File: src/rtl/jpeg_pkg.sv
`default_nettype none
// +----------------------------------------------------------------------------+
// | Module      : jpeg_pkg                                                     |
// | Description : Shared constants for the JPEG coefficient path: zigzag scan  |
// |               table, default coefficient width, FP32 field layout.         |
// | Revision    : 1.0 - initial release                                        |
// +----------------------------------------------------------------------------+
package jpeg_pkg;

  localparam int OUT_W_DEFAULT = 12;

  localparam int FP_W     = 32;
  localparam int FP_EXP_W = 8;
  localparam int FP_MAN_W = 23;
  localparam int FP_BIAS  = 127;

  typedef logic [5:0] blk_idx_t;

  // Raster address visited at each zigzag position; entry [0] is the DC term.
  // Listed from position 63 down to position 0 because of packed ordering.
  localparam logic [63:0][5:0] ZIGZAG_LUT = {
    6'd63, 6'd62, 6'd55, 6'd47, 6'd54, 6'd61, 6'd60, 6'd53,
    6'd46, 6'd39, 6'd31, 6'd38, 6'd45, 6'd52, 6'd59, 6'd58,
    6'd51, 6'd44, 6'd37, 6'd30, 6'd23, 6'd15, 6'd22, 6'd29,
    6'd36, 6'd43, 6'd50, 6'd57, 6'd56, 6'd49, 6'd42, 6'd35,
    6'd28, 6'd21, 6'd14, 6'd7,  6'd6,  6'd13, 6'd20, 6'd27,
    6'd34, 6'd41, 6'd48, 6'd40, 6'd33, 6'd26, 6'd19, 6'd12,
    6'd5,  6'd4,  6'd11, 6'd18, 6'd25, 6'd32, 6'd24, 6'd17,
    6'd10, 6'd3,  6'd2,  6'd9,  6'd16, 6'd8,  6'd1,  6'd0
  };

endpackage
`default_nettype wire

File: src/rtl/fp_to_int.sv
`default_nettype none
// +----------------------------------------------------------------------------+
// | Module      : fp_to_int                                                    |
// | Description : Combinational FP32 to saturated signed integer, rounding     |
// |               half away from zero. NaN gives 0, Inf saturates by sign.     |
// | Revision    : 1.0 - initial release                                        |
// +----------------------------------------------------------------------------+
module fp_to_int
  import jpeg_pkg::*;
#(
  parameter int OUT_W = OUT_W_DEFAULT
) (
  input  logic [FP_W-1:0]  fp_i,
  output logic [OUT_W-1:0] int_o
);

  localparam int c_sig_w = FP_MAN_W + 1;
  // Smallest exponent that can round to a nonzero value (|x| >= 0.5).
  localparam logic [FP_EXP_W-1:0] c_exp_half  = FP_EXP_W'(FP_BIAS - 1);
  // From here on |x| >= 2^OUT_W, always beyond the signed range.
  localparam logic [FP_EXP_W-1:0] c_exp_sat   = FP_EXP_W'(FP_BIAS + OUT_W);
  // Right shift that leaves the magnitude with exactly one fraction bit.
  localparam logic [FP_EXP_W-1:0] c_shift_ref = FP_EXP_W'(FP_BIAS + FP_MAN_W - 1);
  localparam logic [c_sig_w-1:0]  c_pos_lim   = c_sig_w'((1 << (OUT_W - 1)) - 1);
  localparam logic [c_sig_w-1:0]  c_neg_lim   = c_sig_w'(1 << (OUT_W - 1));
  localparam logic [OUT_W-1:0]    c_max       = {1'b0, {(OUT_W-1){1'b1}}};
  localparam logic [OUT_W-1:0]    c_min       = {1'b1, {(OUT_W-1){1'b0}}};

  logic                w_sign;
  logic [FP_EXP_W-1:0] w_exp;
  logic [FP_MAN_W-1:0] w_man;
  logic [FP_EXP_W-1:0] w_shamt;
  logic [c_sig_w-1:0]  w_mag2;
  logic [c_sig_w-1:0]  w_rnd;

  assign w_sign = fp_i[FP_W-1];
  assign w_exp  = fp_i[FP_W-2 -: FP_EXP_W];
  assign w_man  = fp_i[FP_MAN_W-1:0];

  // Magnitude with one fraction bit, round half up on it, then saturate and sign.
  always_comb begin
    w_shamt = c_shift_ref - w_exp;
    w_mag2  = {1'b1, w_man} >> w_shamt;
    w_rnd   = (w_mag2 + c_sig_w'(1)) >> 1;
    int_o   = '0;
    if (w_exp == '1) begin
      if (w_man == '0) begin
        int_o = w_sign ? c_min : c_max;
      end
    end else if (w_exp < c_exp_half) begin
      int_o = '0;
    end else if (w_exp >= c_exp_sat) begin
      int_o = w_sign ? c_min : c_max;
    end else if (!w_sign) begin
      int_o = (w_rnd > c_pos_lim) ? c_max : w_rnd[OUT_W-1:0];
    end else begin
      int_o = (w_rnd > c_neg_lim) ? c_min : (OUT_W'(0) - w_rnd[OUT_W-1:0]);
    end
  end

endmodule
`default_nettype wire

File: src/rtl/zigzag_reorder.sv
`default_nettype none
// +----------------------------------------------------------------------------+
// | Module      : zigzag_reorder                                               |
// | Description : Converts column-major FP32 coefficients to saturated ints,   |
// |               buffers them in a ping-pong block store and emits each 8x8   |
// |               block in JPEG zigzag order over valid/ready.                 |
// | Revision    : 1.0 - initial release                                        |
// +----------------------------------------------------------------------------+
module zigzag_reorder
  import jpeg_pkg::*;
#(
  parameter int OUT_W = OUT_W_DEFAULT
) (
  input  logic             clk,
  input  logic             rst,
  input  logic [31:0]      in_data,
  input  logic             in_valid,
  output logic             in_ready,
  output logic [OUT_W-1:0] out_data,
  output logic             out_valid,
  input  logic             out_ready,
  output logic             out_first,
  output logic             out_last
);

  localparam blk_idx_t c_idx_last = 6'd63;

  // Writer side: counter and bank select advance when a sample is accepted.
  blk_idx_t         wi_q;
  logic             wsel_q;
  logic [1:0]       full_q, full_d;

  // Conversion pipeline stage ahead of the bank write.
  logic             s1_valid_q;
  logic [OUT_W-1:0] s1_data_q;
  blk_idx_t         s1_addr_q;
  logic             s1_bank_q;
  logic             s1_last_q;

  // Reader side: ri/rsel point at the next element to load into the output.
  blk_idx_t         ri_q;
  logic             rsel_q;
  logic [OUT_W-1:0] out_data_q;
  logic             out_valid_q, out_first_q, out_last_q;

  logic [OUT_W-1:0] mem_q [2][64];

  logic             w_accept;
  logic             w_load;
  logic             w_bank_done;
  logic [OUT_W-1:0] w_conv;

  fp_to_int #(.OUT_W(OUT_W)) u_fp_to_int (
    .fp_i  (in_data),
    .int_o (w_conv)
  );

  assign w_load      = full_q[rsel_q] && (!out_valid_q || out_ready);
  assign w_bank_done = w_load && (ri_q == c_idx_last);
  // A bank whose last element is being read this cycle can take a new sample:
  // the write lands one cycle later, after every read of that bank is done.
  assign in_ready    = !full_q[wsel_q] || (w_bank_done && (rsel_q == wsel_q));
  assign w_accept    = in_valid && in_ready;

  assign out_data  = out_data_q;
  assign out_valid = out_valid_q;
  assign out_first = out_first_q;
  assign out_last  = out_last_q;

  // Full flags: set on the write that completes a bank, released once its last element is read.
  always_comb begin
    full_d = full_q;
    if (s1_valid_q && s1_last_q) begin
      full_d[s1_bank_q] = 1'b1;
    end
    if (w_bank_done) begin
      full_d[rsel_q] = 1'b0;
    end
  end

  // Accept path: register the converted sample with its raster address and bank.
  always_ff @(posedge clk or posedge rst) begin
    if (rst) begin
      wi_q       <= '0;
      wsel_q     <= 1'b0;
      s1_valid_q <= 1'b0;
      s1_data_q  <= '0;
      s1_addr_q  <= '0;
      s1_bank_q  <= 1'b0;
      s1_last_q  <= 1'b0;
      full_q     <= 2'b00;
    end else begin
      full_q     <= full_d;
      s1_valid_q <= w_accept;
      if (w_accept) begin
        s1_data_q <= w_conv;
        s1_addr_q <= {wi_q[2:0], wi_q[5:3]};
        s1_bank_q <= wsel_q;
        s1_last_q <= (wi_q == c_idx_last);
        wi_q      <= wi_q + 6'd1;
        if (wi_q == c_idx_last) begin
          wsel_q <= ~wsel_q;
        end
      end
    end
  end

  // Block storage write port.
  always_ff @(posedge clk) begin
    if (s1_valid_q) begin
      mem_q[s1_bank_q][s1_addr_q] <= s1_data_q;
    end
  end

  // Output register: load the next zigzag element when empty or being consumed.
  always_ff @(posedge clk or posedge rst) begin
    if (rst) begin
      ri_q        <= '0;
      rsel_q      <= 1'b0;
      out_data_q  <= '0;
      out_valid_q <= 1'b0;
      out_first_q <= 1'b0;
      out_last_q  <= 1'b0;
    end else if (w_load) begin
      out_data_q  <= mem_q[rsel_q][ZIGZAG_LUT[ri_q]];
      out_valid_q <= 1'b1;
      out_first_q <= (ri_q == '0);
      out_last_q  <= (ri_q == c_idx_last);
      ri_q        <= ri_q + 6'd1;
      if (ri_q == c_idx_last) begin
        rsel_q <= ~rsel_q;
      end
    end else if (out_ready) begin
      out_valid_q <= 1'b0;
      out_first_q <= 1'b0;
      out_last_q  <= 1'b0;
    end
  end

endmodule
`default_nettype wire
File: config.mk
export PLATFORM = asap7
export DESIGN_NAME = zigzag_reorder
export DESIGN_NICKNAME = d
export VERILOG_FILES = /design/src/rtl/jpeg_pkg.sv /design/src/rtl/fp_to_int.sv /design/src/rtl/zigzag_reorder.sv
export SDC_FILE = /design/constraint.sdc
export NUM_CORES = 2
export LEC_CHECK = 0
export BUFFER_PORTS_ARGS = -buffer_cell BUFx2_ASAP7_75t_R
export CAP_MARGIN = 0
export CORE_MARGIN = 2
export CORE_UTILIZATION = 60
export CORNER = TC
export CTS_CLUSTER_SIZE = 20
export DETAILED_ROUTE_END_ITERATION = 10
export MAX_ROUTING_LAYER = M5
export PLACE_DENSITY = 0.81
export SLEW_MARGIN = 20
export SYNTH_ARGS = -nofsm -noshare
export SYNTH_HDL_FRONTEND = slang
export SYNTH_SLANG_ARGS = --single-unit
File: constraint.sdc
# times in ps, capacitances in fF
create_clock -name clk -period 680 [get_ports clk]
set_input_delay 102 -clock clk [delete_from_list [all_inputs] [get_ports clk]]
set_output_delay 102 -clock clk [all_outputs]
set_load 2 [all_outputs]
Word-level counts from Yosys, hierarchy flattened
Memories as Yosys holds them, arrays and structs flattened.
Cells that the tools add are included.
{ "word_totals": {"regBits": 52, "latch_bits": 0, "ram_bits": 1536, "rom_bits": 384, "input_bits": 36, "out_inout_bits": 16, "word_cells": 93, "mem_count": 2} }
{ "mem_list": {"columns": ["name", "words", "word_bits", "rd", "rd_clocked_by_memory_dff", "write_ports", "line_no", "source"], "rows": [
  ["mem_q", 2, 768, 1, 0, 1, "zigzag_reorder.sv:46", "logic [OUT_W-1:0] mem_q [2][64];"],
  ["(no name shown)", 64, 6, 1, 0, 0, "zigzag_reorder.sv:125", "out_data_q <= mem_q[rsel_q][ZIGZAG_LUT[ri_q]];"]
]} }
{ "classes": {"add_sub_neg": 5, "n_mul": 0, "n_div": 0, "order_cmp": 13, "eq_ne": 4, "n_shift": 1, "muxes": 30, "bitwise_logic": 7, "n_reduce_logical": 17} }
{ "op_table": {"columns": ["op", "n"], "rows": [
  ["2-to-1 mux 768 bit", 1],
  ["2-to-1 mux 12 bit", 11],
  ["binary-select mux 12 bit (select 6 bit)", 1],
  ["demux 12 bit (select 6 bit)", 1],
  ["adder 24 x 1 -> 24 bit, second input constant", 1],
  ["right shift 24 x 8 -> 24 bit", 1],
  ["> comparator 23 x 11 -> 1 bit, second input constant", 1],
  ["> comparator 23 x 12 -> 1 bit, second input constant", 1],
  ["zero test 23 bit", 1],
  [">= comparator 7 bit, second input constant", 2],
  ["NOT 6 -> 7 bit", 2],
  ["adder 6 x 1 -> 6 bit, second input constant", 2],
  ["equality test 6 bit, second input constant", 2],
  ["subtractor 1 x 12 -> 12 bit, first input constant", 1],
  ["2-to-1 mux 1 bit", 11],
  ["equality test 8 bit, second input constant", 1],
  [">= comparator 8 bit, second input constant", 1],
  ["logical AND 1 bit", 8],
  ["< comparator 8 x 7 -> 1 bit, second input constant", 1],
  ["subtractor 8 bit, first input constant", 1],
  ["< comparator 6 x 7 -> 1 bit, second input constant", 1],
  ["< comparator 7 x 1 -> 1 bit, second input constant", 1],
  ["zero test 6 bit", 1],
  ["< comparator 1 x 2 -> 1 bit, second input constant", 3],
  ["other kinds (13)", 20]
]} }

Longest topological paths before layout
{ "logic_depth": {"ltp_word": 9, "depth_mapped": 17} }

Hierarchy
A second synthesis with hierarchy kept.
{ "unflattened": {"cells_unflattened": 9438, "hier_area_um2": 1187.133} }
{ "by_module_without_submodules": {"columns": ["mod", "instances", "cells_each", "area_each_um2"], "rows": [
  ["zigzag_reorder", 1, 8927, 1132.851],
  ["fp_to_int", 1, 511, 54.281]
]} }

Worst setup path after synthesis
Ideal clock, no wire load.
{ "synth_timing": {"path_type": "input -> register", "start": "input port in_data[30]", "end": "register s1_data_q[4]", "setup_ps": 27.9, "t_arrival_ps": 611.0, "t_required_ps": 652.1, "setup_slack_ps": 41.2, "stages": 14, "n_path_buf": 1, "cell_sequence": "BUFx2 > INVx1 > AND4x2 > OA21x2 > AO32x1 > OA21x2 > AO22x1 > AND2x2 > AND5x1 > AND5x1 > XNOR2x2 > OR5x1 > OR5x1 > AOI22x1"} }
{ "synth_via": {"elab_chain_len": 9, "elab_cells_between_ends": 15} }
{ "synth_rtl": {"columns": ["item", "line_no", "source"], "rows": [
  ["from (decl)", "zigzag_reorder.sv:16", "input logic [31:0] in_data,"],
  ["subtractor 8 bit", "fp_to_int.sv:42", "w_shamt = c_shift_ref - w_exp;"],
  ["right shift 24 x 8 -> 24 bit", "fp_to_int.sv:43", "w_mag2 = {1'b1, w_man} >> w_shamt;"],
  ["adder 24 x 1 -> 24 bit", "fp_to_int.sv:44", "w_rnd = (w_mag2 + c_sig_w'(1)) >> 1;"],
  ["> comparator 23 x 11 -> 1 bit (tied with other cells)", "fp_to_int.sv:55", "int_o = (w_rnd > c_pos_lim) ? c_max : w_rnd[OUT_W-1:0];"],
  ["2-to-1 mux 12 bit, on equally long branches", "fp_to_int.sv:55, fp_to_int.sv:57", null],
  ["2-to-1 mux 12 bit", "fp_to_int.sv:54", "end else if (!w_sign) begin"],
  ["2-to-1 mux 12 bit", "fp_to_int.sv:52", "end else if (w_exp >= c_exp_sat) begin"],
  ["2-to-1 mux 12 bit", "fp_to_int.sv:50", "end else if (w_exp < c_exp_half) begin"],
  ["2-to-1 mux 12 bit *", "fp_to_int.sv:46", "if (w_exp == '1) begin"],
  ["to (signal assigned)", "zigzag_reorder.sv:96", "s1_data_q <= w_conv;"],
  ["to (decl)", "zigzag_reorder.sv:35", "logic [OUT_W-1:0] s1_data_q;"]
]} }
Mark *: on every way between the ends. The rest lies on a longest branch, timed or not.
A chain may end at the register's enable or synchronous reset.

Worst setup path in the final report
{ "layout_timing": {"start": "register rsel_q", "end": "register out_data_q[8] (netlist: out_data[8])"} }
{ "layout_via": {"elab_chain_len": 4, "elab_cells_between_ends": 7} }
{ "layout_rtl": {"columns": ["item", "line_no", "source"], "rows": [
  ["from (decl)", "zigzag_reorder.sv:42", "logic rsel_q;"],
  ["from (signal assigned)", "zigzag_reorder.sv:131", "rsel_q <= ~rsel_q;"],
  ["memory read (2 x 768 bit)", null, null],
  ["binary-select mux 12 bit (select 6 bit)", "zigzag_reorder.sv:125", null],
  ["2-to-1 mux 12 bit (not written as such) (2 in a row)", "zigzag_reorder.sv:125", null],
  ["to (signal assigned)", "zigzag_reorder.sv:125", null],
  ["to (decl)", "zigzag_reorder.sv:43", "logic [OUT_W-1:0] out_data_q;"]
]} }
Parallel ways exist; a longest one is shown, timed or not. The select of a mux whose other input is x is not followed.

==> results.yml <==
final_layout:
  regArea_um2: 467.6
  drive_gt1_frac: 0.2328
  multi_input_area_um2: 624.2
  n_fill_cell: 9405
  synthToLayoutAreaGrowth_pct: 1.421
  stdcell_count: 9231
  nets: 8829
  diodes: 0
timing:
  rsz0062_at_grt: "false"
  tns_ps: -5.910
  final-setup-viol-count: 3
  finalCriticalPeriod_ps: 683.8
  layout_setup_ws_ps: -3.826
  slew_violations: 0
  holdWs_ps: 31.45
  tightest_slew_ps: 313.6
  hold_viol: 0
  fmax_mhz: 1462
  slew_headroom: 0.01998
  finalClockSkew_ps: 14.32
  finalCritPeriodShare: 1.006
routing:
  m2_length_um: 9455
  drt-initial-drc-count: 2520
  vias: 86370
  via_per_inst: 9.357
  dr_wl_m3_um: 14330
  first_pass_iters: 5
  wl_m4_um: 4581
  ant_nets: 0
  drc: 0
  wl_per_cell_um: 3.139
  wirelength_um: 28980
status:
  violations: "setup timing"
  status: "finished with violations"
placement:
  place.port_buffers: 51
  dp_cells: 9092
  globalplace.congestion: 0.6675
  dp_hpwl_um: 17880
die:
  coreArea_um2: 1970
  dieHeight_um: 48.56
  rows: 164
  start_util: 0.6047
  die_w_um: 48.56
  io_pins: 52
  dieArea_um2: 2358
critical_path:
  crit_path_start_kind: "flop"
  path_class: "flop to flop"
  r2r_slack_ps: -4
  crit_path_max_fanout: 103
  arrival_ps: 762
  required_ps: 759
  end_kind: "flop"
global_route:
  grt_max_degree: 182
  grt_pass1_wl_um: 43040
  grtUsageTotal: 0.1834
  grt_pass1_vias: 74760
  gr-total-overflow: 0
synth:
  synth_cell_types: 48
  ys_warn_count: 1
  synthCells: 9381
  synth.top_cells.by_area: "DFFHQNx1 38%, AOI21x1 11%, AND3x1 9.5%"
  synth_top_area_cell: "DFFHQNx1"
  syn_area_um2: 1191
  seq_area_frac_synth: 0.3925
  ys_ff_latch: 1588
  synth.top_cell.area_share: 0.3759
  synth_area_per_cell_um2: 0.1270
flow_run:
  cap_violations: 0
clock_tree:
  cts_num_sinks: 1588
  clock_latency_ps: 105
  cts_buffer_depth: 3
  ctsHtreeMaxLevel: 3
  cts.clk_slew.worst_paths_ps: 18
  numCtsBuffers: 90
  cts_tree: "built"
  clockRootBuffer: "BUFx16f"
pwr:
  p_total_w: 0.01231
  p_leak_nw: 1186
  powerDensity_nw_per_um2: 10180
  peakVddDrop_mv: 7.811
min_path:
  hp-class: "primary input to flop"
cell families (layout without fill, tap and decap cells):
family                     after synthesis  after routing  share of synthesized area
other                                    1             52                 0.00003671
xor gates and xnor gates                50             50                   0.006743
and+or+nand+nor                       3286           3286                     0.2433
DFF                                   1588           1588                     0.3925
AOI/OAI and AO/OA                     2848           2848                     0.2737
adders and majority gates                1              1                  0.0001101
buffers and inverters                 1607            995                    0.08360
worst paths after layout:
check / start / to / cells after the start
worst max-delay path: rsel_q / out_data[8] / 13
worst min-delay path: in_valid / s1_bank_q / 3
worst max register to register: rsel_q / out_data[8] / 13
worst min register to register: mem_q[1][460] / mem_q[1][460] / 1
max in group asynchronous: rst / out_first / 3
min in group asynchronous: rst / s1_data_q[2] / 3
final cells by class:
cell class | instances | area share
clock buffers | 113 | 0.03433
clock inverters | 6 | 0.001472
inverters | 616 | 0.02250
multi-input cells | 6185 | 0.5166
flip-flops and latches | 1588 | 0.3870
well taps | 411 | 0.009918
tie cells | 52 | 0.001882
repair buffers | 260 | 0.02635
registers in the layout, indices dropped and copies added, names as in the netlist, 2 cells and up:
signal / cells
s1_addr_q: 6
mem_q: 1536
wi_q: 6
s1_data_q: 12
out_data: 12
full_q: 2
ri_q: 6
worst max-delay path, stage by stage (launching register included):
cell,delay (ps)
DFFASRHQNx1,85
INVx4,14
BUFx10,32
BUFx10,51
BUFx24,28
BUFx24,79
AND2x2,44
AO221x1,30
OA211x2,38
OA21x2,27
OAI21x1,17
AND3x1,31
OR3x1,27
AO31x2,24
through the flow:
stage / instance area, um^2 / setup slack, ps / utilization
after floorplan: 1194 / 41.16 / -
after global placement: 1158 / -1.067 / 0.5878
after detailed placement: 1158 / -3.170 / 0.5878
after CTS: 1202 / 11.42 / 0.6098
after global routing: 1208 / 1.720 / 0.6133
final: 1208 / -3.826 / 0.6133
report_power, final:
group / internal [W] / leakage [nW] / switching (W)
Sequential: 0.00284 / 336 / 0.0000691
Clock: 0.00138 / 68.5 / 0.000974
Combinational: 0.00321 / 781 / 0.00384
cell usage in the layout (no fill, tap or decap), types with 69 or more instances in the layout:
cell type and n:
DFFHQNx1 1536, AND3x1 1298, AOI21x1 1155, NAND2x1 1053, OA211x2 695, INVx1 604, OA21x2 492, OR3x1 442
AND2x2 367, AO21x1 237, BUFx3 128, AO221x1 124, BUFx24 97, BUFx2 69
routing by layer:
metal | GRT usage | up-vias | part of all wire
M6 | - | 0 | 0
M3 | 0.2922 | 7440 | 0.49
M1 | - | 31120 | -
M7 | - | - | 0
M5 | 0.02160 | 0 | 0.021
M4 | 0.03619 | 462 | 0.16
M2 | 0.3337 | 47350 | 0.33
synthesized netlist by cell type, drive strengths merged:
library cell / number
AOI211: 9
AND2: 367
MAJ: 1
AO222: 1
NAND2: 1056
DFFASRHQN: 52
OAI21: 64
AO22: 10
AO31: 14
AO211: 6
AO21: 237
TIEHI: 1
BUF: 991
NAND3: 7
OR2: 21
AND3: 1299
AND5: 11
AND4: 21
INV: 616
OA31: 3
OA22: 3
OR3: 442
AOI221: 4
DFFHQN: 1536
OR5: 11
OA21: 492
XOR2: 19
NOR2: 33
OR4: 15
OA211: 695
OA221: 2
OAI22: 1
AOI22: 11
XNOR2: 31
AO221: 125
AOI21: 1155
NOR3: 3
AO32: 16
timing repair:
action                     4_1_cts  5_1_grt
hold endpoints to repair         1        0
setup endpoints to repair        0        4
hold buffers                     1        0
gates resized for setup          0        1
setup buffers                    0        1
Power figures use the tool's default switching activity.
